File: src/rtl/score_pkg.sv
// score_pkg: shared types and BCD point values for the score feeder.
package score_pkg;

  typedef enum logic [1:0] {
    HIT_LARGE  = 2'd0,
    HIT_MEDIUM = 2'd1,
    HIT_SMALL  = 2'd2,
    HIT_SAUCER = 2'd3
  } hit_kind_t;

  typedef enum logic [1:0] {
    IDLE  = 2'd0,
    ISSUE = 2'd1,
    WAIT  = 2'd2
  } feeder_state_t;

  // Three BCD digits are enough for every point value.
  localparam logic [11:0] PTS_LARGE  = 12'h020;
  localparam logic [11:0] PTS_MEDIUM = 12'h050;
  localparam logic [11:0] PTS_SMALL  = 12'h100;
  localparam logic [11:0] PTS_SAUCER = 12'h200;

  function automatic logic [11:0] kind_points(input hit_kind_t kind);
    case (kind)
      HIT_LARGE:  return PTS_LARGE;
      HIT_MEDIUM: return PTS_MEDIUM;
      HIT_SMALL:  return PTS_SMALL;
      default:    return PTS_SAUCER;
    endcase
  endfunction

endpackage

File: src/rtl/score_fifo.sv
// score_fifo: small synchronous FIFO holding hit kinds, with full/empty/count.
// Callers only push when not full (or when popping the same cycle) and only pop when not empty.
module score_fifo #(
  parameter int WIDTH = 2,
  parameter int DEPTH = 4
) (
  input  logic                       clk,
  input  logic                       resetN,
  input  logic                       push,
  input  logic                       pop,
  input  logic [WIDTH-1:0]           wdata,
  output logic [WIDTH-1:0]           rdata,
  output logic                       full,
  output logic                       empty,
  output logic [$clog2(DEPTH):0]     count
);

  localparam int PTR_W = $clog2(DEPTH);
  localparam int CNT_W = PTR_W + 1;

  logic [WIDTH-1:0] mem_q [DEPTH];
  logic [WIDTH-1:0] mem_d [DEPTH];
  logic [PTR_W-1:0] wr_ptr_q, wr_ptr_d;
  logic [PTR_W-1:0] rd_ptr_q, rd_ptr_d;
  logic [CNT_W-1:0] count_q, count_d;

  // Next-state for storage, pointers and occupancy; pointers wrap since DEPTH is a power of 2.
  always_comb begin
    mem_d    = mem_q;
    wr_ptr_d = wr_ptr_q;
    rd_ptr_d = rd_ptr_q;
    count_d  = count_q;
    if (push) begin
      mem_d[wr_ptr_q] = wdata;
      wr_ptr_d        = wr_ptr_q + 1'b1;
    end
    if (pop) begin
      rd_ptr_d = rd_ptr_q + 1'b1;
    end
    case ({push, pop})
      2'b10:   count_d = count_q + 1'b1;
      2'b01:   count_d = count_q - 1'b1;
      default: count_d = count_q;
    endcase
  end

  // Storage holds data only, so it needs no reset.
  always_ff @(posedge clk) begin
    mem_q <= mem_d;
  end

  // Pointer and occupancy registers.
  always_ff @(posedge clk or negedge resetN) begin
    if (!resetN) begin
      wr_ptr_q <= '0;
      rd_ptr_q <= '0;
      count_q  <= '0;
    end else begin
      wr_ptr_q <= wr_ptr_d;
      rd_ptr_q <= rd_ptr_d;
      count_q  <= count_d;
    end
  end

  assign rdata = mem_q[rd_ptr_q];
  assign full  = (count_q == CNT_W'(DEPTH));
  assign empty = (count_q == '0);
  assign count = count_q;

endmodule

File: src/rtl/score_feeder.sv
// score_feeder: queues hit events and feeds BCD addends to score_box one at a time.
// Optional: SCORE_EXTRA_LIFE_EN enables extra-life detection on score_in; otherwise
// extra_life is tied low and score_in is ignored.
module score_feeder
  import score_pkg::*;
#(
  parameter int DIGITS     = 5,
  parameter int FIFO_DEPTH = 4,
  parameter int ADD_GAP    = 8,
  parameter int LIFE_DIGIT = 4
) (
  input  logic                          clk,
  input  logic                          resetN,
  input  logic                          hit_valid,
  input  logic [1:0]                    hit_kind,
  output logic                          hit_dropped,
  output logic                          add,
  output logic [DIGITS-1:0][3:0]        sum,
  input  logic [DIGITS-1:0][3:0]        score_in,
  output logic [$clog2(FIFO_DEPTH):0]   pending,
  output logic                          extra_life
);

  localparam int CNT_W = $clog2(FIFO_DEPTH) + 1;
  localparam int GAP_W = $clog2(ADD_GAP) + 1;

  logic             fifo_push;
  logic             fifo_pop;
  logic             fifo_full;
  logic             fifo_empty;
  logic [1:0]       head_kind;
  logic [CNT_W-1:0] fifo_count;

  feeder_state_t           state_q, state_d;
  logic [GAP_W-1:0]        gap_q, gap_d;
  logic                    add_q, add_d;
  logic [DIGITS-1:0][3:0]  sum_q, sum_d;
  logic                    hit_dropped_q, hit_dropped_d;

  score_fifo #(
    .WIDTH (2),
    .DEPTH (FIFO_DEPTH)
  ) u_fifo (
    .clk    (clk),
    .resetN (resetN),
    .push   (fifo_push),
    .pop    (fifo_pop),
    .wdata  (hit_kind),
    .rdata  (head_kind),
    .full   (fifo_full),
    .empty  (fifo_empty),
    .count  (fifo_count)
  );

  // Issue FSM: the head is popped as the FSM enters ISSUE, so add is high exactly while in
  // ISSUE; WAIT then holds off ADD_GAP-1 cycles plus one IDLE cycle before the next add.
  always_comb begin
    state_d       = state_q;
    gap_d         = gap_q;
    add_d         = 1'b0;
    sum_d         = '0;
    fifo_pop      = 1'b0;
    case (state_q)
      IDLE: begin
        if (!fifo_empty) begin
          fifo_pop   = 1'b1;
          add_d      = 1'b1;
          sum_d[2:0] = kind_points(hit_kind_t'(head_kind));
          state_d    = ISSUE;
        end
      end
      ISSUE: begin
        gap_d   = GAP_W'(ADD_GAP - 1);
        state_d = WAIT;
      end
      WAIT: begin
        gap_d = gap_q - 1'b1;
        if (gap_d == '0) begin
          state_d = IDLE;
        end
      end
      default: begin
        gap_d   = '0;
        state_d = IDLE;
      end
    endcase
    // A full queue still accepts a hit when the head leaves in the same cycle.
    fifo_push     = hit_valid && (!fifo_full || fifo_pop);
    hit_dropped_d = hit_valid && !fifo_push;
  end

  // FSM, gap counter and registered outputs.
  always_ff @(posedge clk or negedge resetN) begin
    if (!resetN) begin
      state_q       <= IDLE;
      gap_q         <= '0;
      add_q         <= 1'b0;
      sum_q         <= '0;
      hit_dropped_q <= 1'b0;
    end else begin
      state_q       <= state_d;
      gap_q         <= gap_d;
      add_q         <= add_d;
      sum_q         <= sum_d;
      hit_dropped_q <= hit_dropped_d;
    end
  end

  assign add         = add_q;
  assign sum         = sum_q;
  assign hit_dropped = hit_dropped_q;
  assign pending     = fifo_count;

`ifdef SCORE_EXTRA_LIFE_EN
  logic [3:0] life_shadow_q, life_shadow_d;
  logic       extra_life_q, extra_life_d;

  // Any change of the watched digit, including a 9->0 rollover, grants one life.
  always_comb begin
    life_shadow_d = score_in[LIFE_DIGIT];
    extra_life_d  = (score_in[LIFE_DIGIT] != life_shadow_q);
  end

  // Shadow of the watched digit and the registered life pulse.
  always_ff @(posedge clk or negedge resetN) begin
    if (!resetN) begin
      life_shadow_q <= '0;
      extra_life_q  <= 1'b0;
    end else begin
      life_shadow_q <= life_shadow_d;
      extra_life_q  <= extra_life_d;
    end
  end

  assign extra_life = extra_life_q;
`else
  assign extra_life = 1'b0;
`endif

  // Only one digit of score_in is watched, and none when the feature is off.
  logic unused_score;
  assign unused_score = ^score_in;

endmodule

File: config.mk
export PLATFORM = ihp-sg13g2
export DESIGN_NAME = score_feeder
export DESIGN_NICKNAME = d
export VERILOG_FILES = /design/src/rtl/score_pkg.sv /design/src/rtl/score_fifo.sv /design/src/rtl/score_feeder.sv
export SDC_FILE = /design/constraint.sdc
export NUM_CORES = 1
export LEC_CHECK = 0
export BUFFER_PORTS_ARGS = -buffer_cell sg13g2_buf_4
export CAP_MARGIN = 20
export CORE_MARGIN = 20
export CORE_UTILIZATION = 47
export CTS_CLUSTER_SIZE = 4
export DETAILED_ROUTE_END_ITERATION = 6
export PLACE_DENSITY = 0.87
export SYNTH_ARGS = -nofsm -noshare
export SYNTH_HDL_FRONTEND = slang
export SYNTH_HIERARCHICAL = 1
export SYNTH_SLANG_ARGS = --single-unit
File: constraint.sdc
create_clock -name clk -period 3.3 [get_ports clk]
set_input_delay 0.165 -clock clk [delete_from_list [all_inputs] [get_ports clk]]
set_output_delay 0.165 -clock clk [all_outputs]
set_load 0.02 [all_outputs]
==> reports/results.txt, run 1 <==
Hold Buf Count CTS = 0
Finished Cell Area = 0.00262 mm^2
HPWL Detailed = 2.61 mm
vias in the first global route = 783
Core Area = 0.00450 mm^2
HP Start = hit_valid
CTS tree = built
io pins = 51
via-per-instance ratio = 5.27
Slew headroom = 91.7%
initial antenna violation count = 0
# rows = 17
# Taps = 0
Syn Area/Cell = 20.0 um^2
Die Wd = 111 um
final-stage net count = 169
clk_skew = 3.84 ps
FF+latch count, synth = 27
hold depth = 2
Num CTS Buffers = 5
Initial Util = 51.9%
Crit Reg-Reg Startpoint = state_q[1]$_DFFE_PN0P_
final-layout fill cell count = 246
Remaining Overflow, GRT = 0
first-pass GRT wire length = 5.05 mm
ANT nets after route = 0
CTS clock-pin slew for the worst setup and hold paths = 50 ps
placed inst area = 0.00254 mm^2
CTS Sinks = 27
Data required, critical path = 3380 ps
Crit Path Category = flop to flop
Residual DRC = 0
IO Port Bufs = 14
Hold Vio Cnt, Final = 0
startpoint types = flop
antenna fix cells = 0
final period utilization = 45.1%
post-synth top area share = 56.6%
setup bufs post-CTS = 0
Metal2 WL = 1.84 mm
Gate Count Post-Synth = 117
Max Root-Sink Buffers = 2
via count = 753
First DRT Iteration DRCs = 31
Metal4 wire len = 18 um
max-fanout violation count = 0
Synth area leaders = dfrbpq_1 (57%), mux2_1 (7.0%), buf_1 (5.3%)
die footprint = 0.0122 mm^2
final setup fails = 0
RR Endpoint = u_fifo/mem_q[3]$_DFFE_PP_
wirelength, routed = 3.24 mm
maximum VDD drop = 2550 uV
Pre-antenna DRT Iters = 4
Netlist cell types = 31
Final Wtd Congestion = 0.521
status = finished, final reports clean
max-slew violations = 0
pin count of the biggest net entering global routing = 9
proportion of layout cells with a drive suffix above 1 = 18.9%
static leakage = 130 nW
min Tclk post-route = 1490 ps
R2R setup slack = 1810 ps
Pwr Density = 477 mW/mm^2
DR WL Metal3 = 1.39 mm
Hold Path End = hit_dropped$_DFF_PN0_
Global Route Usage Sum = 3.83%
drt wl/cell = 22.7 um
CTS HTree Levels = 2
post-cts resize count = 0
Max FO, Critical Path = 8
crit end category = flop
crit path DAT = 1570 ps
commonest non-fill, non-tap cell in the layout = dfrbpq_1
clock root buffer = buf_4
die height = 111 um
maxcap violations = 0
worst skew pair latency = 190 ps
Hold Path Class = input port to flop
Area Overhead vs Synth = 11.9%
commonest cells after routing, fill and taps aside = dfrbpq_1 (27), buf_4 (19), tielo (16)
FF-to-FF path depth = 6
Setup TNS Final = 0 ps
largest area contributor in the netlist = dfrbpq_1
fmax = 671 MHz
Netlist Area Pre-Place = 0.00234 mm^2
uppermost layer routed = Metal4
yosys warns = 4
slew at the pin with the worst max-slew slack = 207 ps
post-synthesis sequential area ratio = 56.6%
RSZ-0062 raised after global routing = false
[through the flow]
stage	hold slack (ps)	cells	utilization (%)	setup WS, ps	power, W
final	128	143	58.1	1810	0.00125
after detailed placement	305	137	56.4	1820	0.00114
after global routing	118	143	58.1	1710	0.00131
after global placement	299	137	56.4	1900	0.00112
after floorplan	261	139	-	2060	0.00104
after CTS	123	143	58.1	1800	0.00126
[power breakdown]
part           total (W)  switching (W)  internal, W
clock network   0.000121      0.0000639    0.0000569
logic           0.000375       0.000168     0.000207
registers       0.000754      0.0000916     0.000663
[synth_stat cells]
cell type and instances:
dfrbpq_1 27, buf_1 17, mux2_1 9, a21oi_1 5, inv_1 5, xnor2_1 5
nor2_1 4, nor2b_1 4, nand2_1 3, nor2_2 3, nor3_1 3, o21ai_1 3
xor2_1 3, a21o_1 2, and2_1 2, mux4_1 2, nand2_2 2, nand2b_1 2
nand3b_1 2, nor4_1 2, or2_1 2, a22oi_1 1, and3_1 1, buf_16 1
buf_4 1, inv_2 1, inv_4 1, nand3_1 1, nor3_2 1, tiehi 1
tielo 1
[worst max-delay path, cell delays in order, from the launching register on]
cell,delay [ps]
dfrbpq_1,250
or2_1,160
or2_1,190
a21oi_1,140
buf_1,220
nand3b_1,240
mux2_1,190
[metal layers]
metal	track usage [%]	vias up
Metal3	5.94	4
Metal1	-	420
Metal5	0	-
Metal4	0	0
Metal2	9.86	329
[area by class of cell]
type | instances | area, um^2 | share of cell area (%)
clock buffers | 5 | 72.6 | 2.77
clock inverters | 1 | 5.44 | 0.208
repair buffers | 17 | 225 | 8.59
tie cells | 24 | 174 | 6.65
flip-flops and latches | 27 | 1320 | 50.5
inverters | 7 | 45.4 | 1.73
multi-input cells | 62 | 773 | 29.5
[how the worst max path moves through the flow]
stage / from / to / slack [ps] / cells after the start
final: state_q[1]$_DFFE_PN0P_ / u_fifo/mem_q[3]$_DFFE_PP_ / 1810 / 6
after global routing: state_q[1]$_DFFE_PN0P_ / u_fifo/mem_q[3]$_DFFE_PP_ / 1710 / 6
after CTS: state_q[1]$_DFFE_PN0P_ / u_fifo/mem_q[3]$_DFFE_PP_ / 1800 / 6
after detailed placement: state_q[1]$_DFFE_PN0P_ / u_fifo/mem_q[3]$_DFFE_PP_ / 1820 / 6
after global placement: state_q[1]$_DFFE_PN0P_ / u_fifo/mem_q[7]$_DFFE_PP_ / 1900 / 7
after floorplan: state_q[1]$_DFFE_PN0P_ / u_fifo/mem_q[6]$_DFFE_PP_ / 2060 / 8
[flip-flops by register name (all words and copies together) (netlist names), 2 cells and up]
name,flops
u_fifo/mem_q,8
u_fifo/wr_ptr_q,2
sum,4
state_q,2
u_fifo/rd_ptr_q,2
u_fifo/count,3
gap_q,4
[logic make-up after synthesis]
logic type | synth area share (%)
buf+inv | 9.78
other cells | 0.621
compound gates | 4.65
xor+xnor | 4.97
flops | 56.6
simple gates | 13.2
mux | 10.2
Power figures use the tool's default switching activity.
==> run 2: changes to the inputs <==
--- a/config.mk
+++ b/config.mk
@@ -5,13 +5,14 @@
 export SDC_FILE = /design/constraint.sdc
 export NUM_CORES = 1
 export LEC_CHECK = 0
+export ABC_AREA = 1
 export BUFFER_PORTS_ARGS = -buffer_cell sg13g2_buf_4
 export CAP_MARGIN = 20
 export CORE_MARGIN = 20
 export CORE_UTILIZATION = 47
 export CTS_CLUSTER_SIZE = 4
 export DETAILED_ROUTE_END_ITERATION = 6
-export PLACE_DENSITY = 0.87
+export PLACE_DENSITY = 0.86
 export SYNTH_ARGS = -nofsm -noshare
 export SYNTH_HDL_FRONTEND = slang
 export SYNTH_HIERARCHICAL = 1
==> constraint.sdc (replaced) <==
create_clock -name clk -period 1.4 [get_ports clk]
set_input_delay 0.07 -clock clk [delete_from_list [all_inputs] [get_ports clk]]
set_output_delay 0.07 -clock clk [all_outputs]
set_load 0.02 [all_outputs]
==> reports/results.txt, run 2 <==
HPWL Detailed = 3.20 mm
Synth top cells by count = nand2_1 (29), dfrbpq_1 (27), inv_1 (19)
DR WL Metal3 = 1.36 mm
max-slew violations = 0
CTS clock-pin slew for the worst setup and hold paths = 50 ps
pin count of the biggest net entering global routing = 9
vias in the first global route = 971
io pins = 51
via-per-instance ratio = 5.27
Netlist Area Pre-Place = 0.00237 mm^2
Data required, critical path = 1480 ps
first-pass GRT wire length = 6.35 mm
Die Wd = 111 um
Largest register FFs = 8
CTS Sinks = 27
startpoint types = flop
Hold Vio Cnt, Final = 0
Largest stage delay, worst path = 220 ps
antenna fix cells = 0
# rows = 18
Max FO, Critical Path = 7
predominant post-synthesis flop cell = dfrbpq_1
Pre-antenna DRT Iters = 4
Crit path max-delay family = buffers and inverters
Hold Buf Count CTS = 0
Final Util = 57.0%
clock root buffer = buf_4
proportion of layout cells with a drive suffix above 1 = 15.2%
Residual DRC = 0
Remaining Overflow, GRT = 0
via count = 970
Gate Count Post-Synth = 153
status = finished, final reports clean
drt wl/cell = 22.5 um
Pwr Density = 1090 mW/mm^2
Final Wtd Congestion = 0.497
clk_skew = 3.50 ps
worst skew pair latency = 200 ps
max-fanout violation count = 0
Finished Cell Area = 0.00274 mm^2
final-stage net count = 210
Synth area leaders = dfrbpq_1 (56%), nand2_1 (8.9%), buf_1 (5.2%)
RSZ-0062 raised after global routing = false
final setup fails = 0
post-synthesis sequential area ratio = 55.8%
largest area contributor in the netlist = dfrbpq_1
Crit Path Category = flop to flop
Slew headroom = 90.4%
First DRT Iteration DRCs = 65
maximum VDD drop = 3640 uV
CP Buf/Inv Count = 5
ANT nets after route = 0
crit end category = flop
placed inst area = 0.00262 mm^2
Netlist cell types = 23
Core Area = 0.00480 mm^2
Crit path top cell by count = nand2_1
CTS tree = built
initial antenna violation count = 0
final-layout fill cell count = 244
IO Port Bufs = 14
final period utilization = 90.5%
min Tclk post-route = 1270 ps
fmax = 789 MHz
Metal4 Resource Use GR = 0.236%
static leakage = 146 nW
Global Route Usage Sum = 4.85%
Hold Path Class = input port to flop
Metal4 wire len = 102 um
maxcap violations = 0
crit path DAT = 1350 ps
# Taps = 0
Metal2 usage = 14.7%
Initial Util = 49.4%
yosys warns = 4
die height = 111 um
placed insts = 176
Min Hold Slack = 33.7 ps
Top reg by flops = u_fifo/mem_q
die footprint = 0.0123 mm^2
Num CTS Buffers = 5
Critical-path top delay cell = dfrbpq_1
worst-path cell chain = inv_1 > nand2_1 > nor2_1 > inv_1 > nand2_2 > buf_1 > inv_2 > inv_1 > nand2_1 > nand2_1 > nand2_1 > xnor2_1
commonest non-fill, non-tap cell in the layout = nand2_1
commonest cells after routing, fill and taps aside = nand2_1 (29), dfrbpq_1 (27), buf_4 (21)
Area Overhead vs Synth = 15.5%
Metal2 WL = 2.68 mm
Max Root-Sink Buffers = 2
most common cell in the netlist = nand2_1
CTS HTree Levels = 2
FF+latch count, synth = 27
GR peak layer = Metal2
post-synth top area share = 55.8%
slew at the pin with the worst max-slew slack = 241 ps
Syn Area/Cell = 15.5 um^2
non-filler cells, final = 184
Setup TNS Final = 0 ps
wirelength, routed = 4.14 mm
grt Metal3 use = 5.75%
-- run 2: cell count changes after synthesis, moves of 5 or more --
cell / previous run / this run
inv_1: 5 / 19
mux2_1: 9 / 0
nand2_1: 3 / 29
nand3_1: 1 / 6
o21ai_1: 3 / 12
-- run 2: cell families after synthesis --
kind of cell           after synthesis  synth area share [%]
AO/OA/AOI/OAI                       22                  8.64
XOR/XNOR                             7                  4.28
buffers and inverters               38                  10.9
flip-flops                          27                  55.8
other                                2                 0.612
AND/OR/NAND/NOR                     57                  19.8
-- run 2: final timing paths --
kind                       slack, ps  cells after the start                         from                           to
setup / recovery                 130                     12  u_fifo/count[0]$_DFFE_PN0P_  u_fifo/count[2]$_DFFE_PN0P_
hold / removal                    30                      2                    hit_valid        hit_dropped$_DFF_PN0_
setup reg to reg                 130                     12  u_fifo/count[0]$_DFFE_PN0P_  u_fifo/count[2]$_DFFE_PN0P_
hold reg to reg                  300                      2    u_fifo/mem_q[3]$_DFFE_PP_    u_fifo/mem_q[3]$_DFFE_PP_
max in group asynchronous       1020                      2                       resetN         gap_q[3]$_DFFE_PN0N_
min in group asynchronous         80                      1                       resetN                add$_DFF_PN0_
-- run 2: what timing repair did --
item | CTS | global route
setup buffers | 0 | 2
setup endpoints to repair | 0 | 11
hold endpoints to repair | 0 | 0
resized for setup | 0 | 2
-- run 2: layout make-up --
| cell class | count | area [um^2] | area share, % |
|---|---|---|---|
| clock buffer | 5 | 72.6 | 2.65 |
| inverter | 20 | 112 | 4.11 |
| tie | 24 | 174 | 6.36 |
| sequential | 27 | 1320 | 48.3 |
| multi-input combinational | 86 | 782 | 28.6 |
| clock inverter | 1 | 5.44 | 0.199 |
| timing repair buffer | 21 | 269 | 9.81 |
-- run 2: metal layers --
| metal | part of all wire (%) | vias to the layer above |
|---|---|---|
| Metal4 | 2.5 | 0 |
| Metal2 | 65 | 420 |
| Metal3 | 33 | 16 |
| Metal1 | - | 534 |
| Metal5 | 0 | - |
-- run 2: per-stage QoR --
stage          power [W]  setup slack (ps)
2_1_floorplan    0.00234               252
3_3_place_gp     0.00257               164
3_5_place_dp     0.00266              76.5
4_1_cts          0.00296              59.6
5_1_grt          0.00316              28.0
6_report         0.00299               132
-- run 2: power by group --
part / internal, W / total (W) / switching, W
registers: 0.00154 / 0.00174 / 0.000198
clock network: 0.000134 / 0.000294 / 0.000159
logic: 0.000403 / 0.000955 / 0.000553
total: 0.00208 / 0.00299 / 0.000911
-- run 2: worst reg2reg max path, stage delays in order (launching register included) --
cell      delay (ps)
dfrbpq_1         220
inv_1             40
nand2_1          120
nor2_1            80
inv_1             60
nand2_2           50
buf_1            160
inv_2            110
inv_1             50
nand2_1           70
nand2_1           50
nand2_1           60
xnor2_1          100
==> run 3: changes to the inputs <==
--- a/config.mk
+++ b/config.mk
@@ -9,10 +9,11 @@
 export BUFFER_PORTS_ARGS = -buffer_cell sg13g2_buf_4
 export CAP_MARGIN = 20
 export CORE_MARGIN = 20
-export CORE_UTILIZATION = 47
+export CORE_UTILIZATION = 45
 export CTS_CLUSTER_SIZE = 4
 export DETAILED_ROUTE_END_ITERATION = 6
-export PLACE_DENSITY = 0.86
+export GPL_TIMING_DRIVEN = 0
+export PLACE_DENSITY = 0.87
 export SYNTH_ARGS = -nofsm -noshare
 export SYNTH_HDL_FRONTEND = slang
 export SYNTH_HIERARCHICAL = 1
==> constraint.sdc (replaced) <==
create_clock -name clk -period 1.1 [get_ports clk]
set_input_delay 0.055 -clock clk [delete_from_list [all_inputs] [get_ports clk]]
set_output_delay 0.055 -clock clk [all_outputs]
set_load 0.02 [all_outputs]
==> reports/results.txt, run 3 (same netlist as run 2, synthesis figures left out) <==
Hold Path End = hit_dropped$_DFF_PN0_
wirelength, routed = 3.84 mm
clock root buffer = buf_4
initial antenna violation count = 0
via-per-instance ratio = 4.86
switch share = 29.4%
Finished Cell Area = 0.00296 mm^2
CTS clock-pin slew for the worst setup and hold paths = 50 ps
commonest non-fill, non-tap cell in the layout = buf_1
# Taps = 0
slew at the pin with the worst max-slew slack = 236 ps
DR WL Metal3 = 1.44 mm
Remaining Overflow, GRT = 0
via count = 1020
non-filler cells, final = 210
hold depth = 2
commonest cells after routing, fill and taps aside = buf_1 (31), nand2_1 (26), dfrbpq_1 (24)
FF-to-FF path depth = 9
Clock Power Share = 10.3%
placed inst area = 0.00276 mm^2
Data required, critical path = 1160 ps
Final Util = 60.4%
worst skew pair latency = 200 ps
first-pass GRT wire length = 5.88 mm
CTS tree = built
Metal4 wire len = 121 um
ANT nets after route = 0
cell internal pwr = 0.00275 W
Crit Path Category = flop to flop
Crit Reg-Reg Startpoint = u_fifo/count[0]$_DFFE_PN0P_
# rows = 18
HPWL Detailed = 2.87 mm
final setup fails = 0
clk_skew = 3.37 ps
final period utilization = 95.1%
pin count of the biggest net entering global routing = 9
maximum VDD drop = 10100 uV
Pwr Density = 1310 mW/mm^2
Max Root-Sink Buffers = 2
Metal2 WL = 2.28 mm
die footprint = 0.0127 mm^2
proportion of layout cells with a drive suffix above 1 = 17.6%
Hold Path Class = input port to flop
CTS HTree Levels = 2
Die Wd = 113 um
Num CTS Buffers = 5
Hold Vio Cnt, Final = 0
max-slew violations = 0
Area Overhead vs Synth = 24.8%
Final Wtd Congestion = 0.488
Max FO, Critical Path = 8
io pins = 51
drt wl/cell = 18.3 um
Residual DRC = 0
crit path DAT = 1110 ps
Pre-antenna DRT Iters = 4
pre-CTS setup slack = -127 ps
max-fanout violation count = 0
First DRT Iteration DRCs = 44
HP Start = hit_valid
share of power burned in registers = 56.5%
fmax = 956 MHz
Slew headroom = 90.6%
status = finished, final reports clean
CTS Sinks = 27
antenna fix cells = 0
Hold Buf Count CTS = 0
final-stage net count = 234
startpoint types = flop
IO Port Bufs = 14
placed insts = 192
min Tclk post-route = 1050 ps
final worst slack = 53.5 ps
R2R setup slack = 50 ps
final-layout fill cell count = 249
Psw = 0.00114 W
crit end category = flop
static leakage = 140 nW
Comb pwr share = 33.2%
RR Endpoint = u_fifo/mem_q[1]$_DFFE_PP_
Core Area = 0.00490 mm^2
Global Route Usage Sum = 4.36%
Initial Util = 48.4%
maxcap violations = 0
Top reg by flops = u_fifo/mem_q
vias in the first global route = 1018
Largest register FFs = 8
die height = 113 um
-- run 3: cell types whose count changed in the layout (fill, tap and decap cells not counted), sizes merged --
cell and delta:
buf +26
-- run 3: power groups by stage --
stage | clock network, W | registers, W | logic [W]
2_1_floorplan | 0 | 0.00224 | 0.000751
3_3_place_gp | 0 | 0.00220 | 0.00111
3_5_place_dp | 0 | 0.00222 | 0.00115
4_1_cts | 0.000408 | 0.00218 | 0.00123
5_1_grt | 0.000439 | 0.00223 | 0.00145
6_report | 0.000402 | 0.00220 | 0.00129
-- run 3: stage by stage --
step,TNS [ps],hold WS (ps),power [W]
3_3_place_gp,-661,228,0.00331
4_1_cts,0,11.5,0.00382
6_report,0,15.6,0.00389
5_1_grt,-22.5,2.14,0.00412
3_5_place_dp,-1130,228,0.00337
2_1_floorplan,0,152,0.00299
-- run 3: area by class of cell --
class | instances | area (um^2) | area share, %
clock inverters | 1 | 5.44 | 0.184
clock buffers | 7 | 87.1 | 2.94
inverters | 20 | 116 | 3.92
flip-flops and latches | 27 | 1330 | 44.9
repair buffers | 27 | 305 | 10.3
tie cells | 24 | 174 | 5.89
multi-input cells | 86 | 797 | 26.9
plain buffers | 18 | 147 | 4.97
-- run 3: timing repair --
| item | 4_1_cts | 5_1_grt |
|---|---|---|
| setup endpoints to repair | 12 | 11 |
| pin swaps | 1 | 3 |
| resized for setup | 2 | 7 |
| setup buffers | 5 | 5 |
-- run 3: per-layer routing --
metal / GRT usage [%] / up-vias / share of wire [%]
Metal5: 0 / - / 0
Metal4: 0 / 0 / 3.2
Metal3: 6.26 / 22 / 37
Metal2: 11.9 / 419 / 59
Metal1: - / 579 / -
-- run 3: worst max-delay path, stage by stage (launching register included) --
cell and delay [ps]:
dfrbpq_2 200, inv_2 30, nand2_2 50, nor2_2 40, inv_2 40, nand2_2 70, a21oi_2 90, buf_8 90
nand3_1 160, o21ai_1 140
-- run 3: how the worst max path moves through the flow --
stage | slack [ps] | startpoint | cells after the start | end
2_1_floorplan | 1 | u_fifo/count[0]$_DFFE_PN0P_ | 12 | u_fifo/count[2]$_DFFE_PN0P_
4_1_cts | 9 | u_fifo/count[1]$_DFFE_PN0P_ | 12 | u_fifo/count[2]$_DFFE_PN0P_
5_1_grt | -10 | u_fifo/count[0]$_DFFE_PN0P_ | 9 | u_fifo/mem_q[1]$_DFFE_PP_
3_3_place_gp | -80 | u_fifo/count[0]$_DFFE_PN0P_ | 9 | u_fifo/mem_q[5]$_DFFE_PP_
6_report | 50 | u_fifo/count[0]$_DFFE_PN0P_ | 9 | u_fifo/mem_q[1]$_DFFE_PP_
3_5_place_dp | -130 | u_fifo/count[0]$_DFFE_PN0P_ | 9 | u_fifo/mem_q[5]$_DFFE_PP_
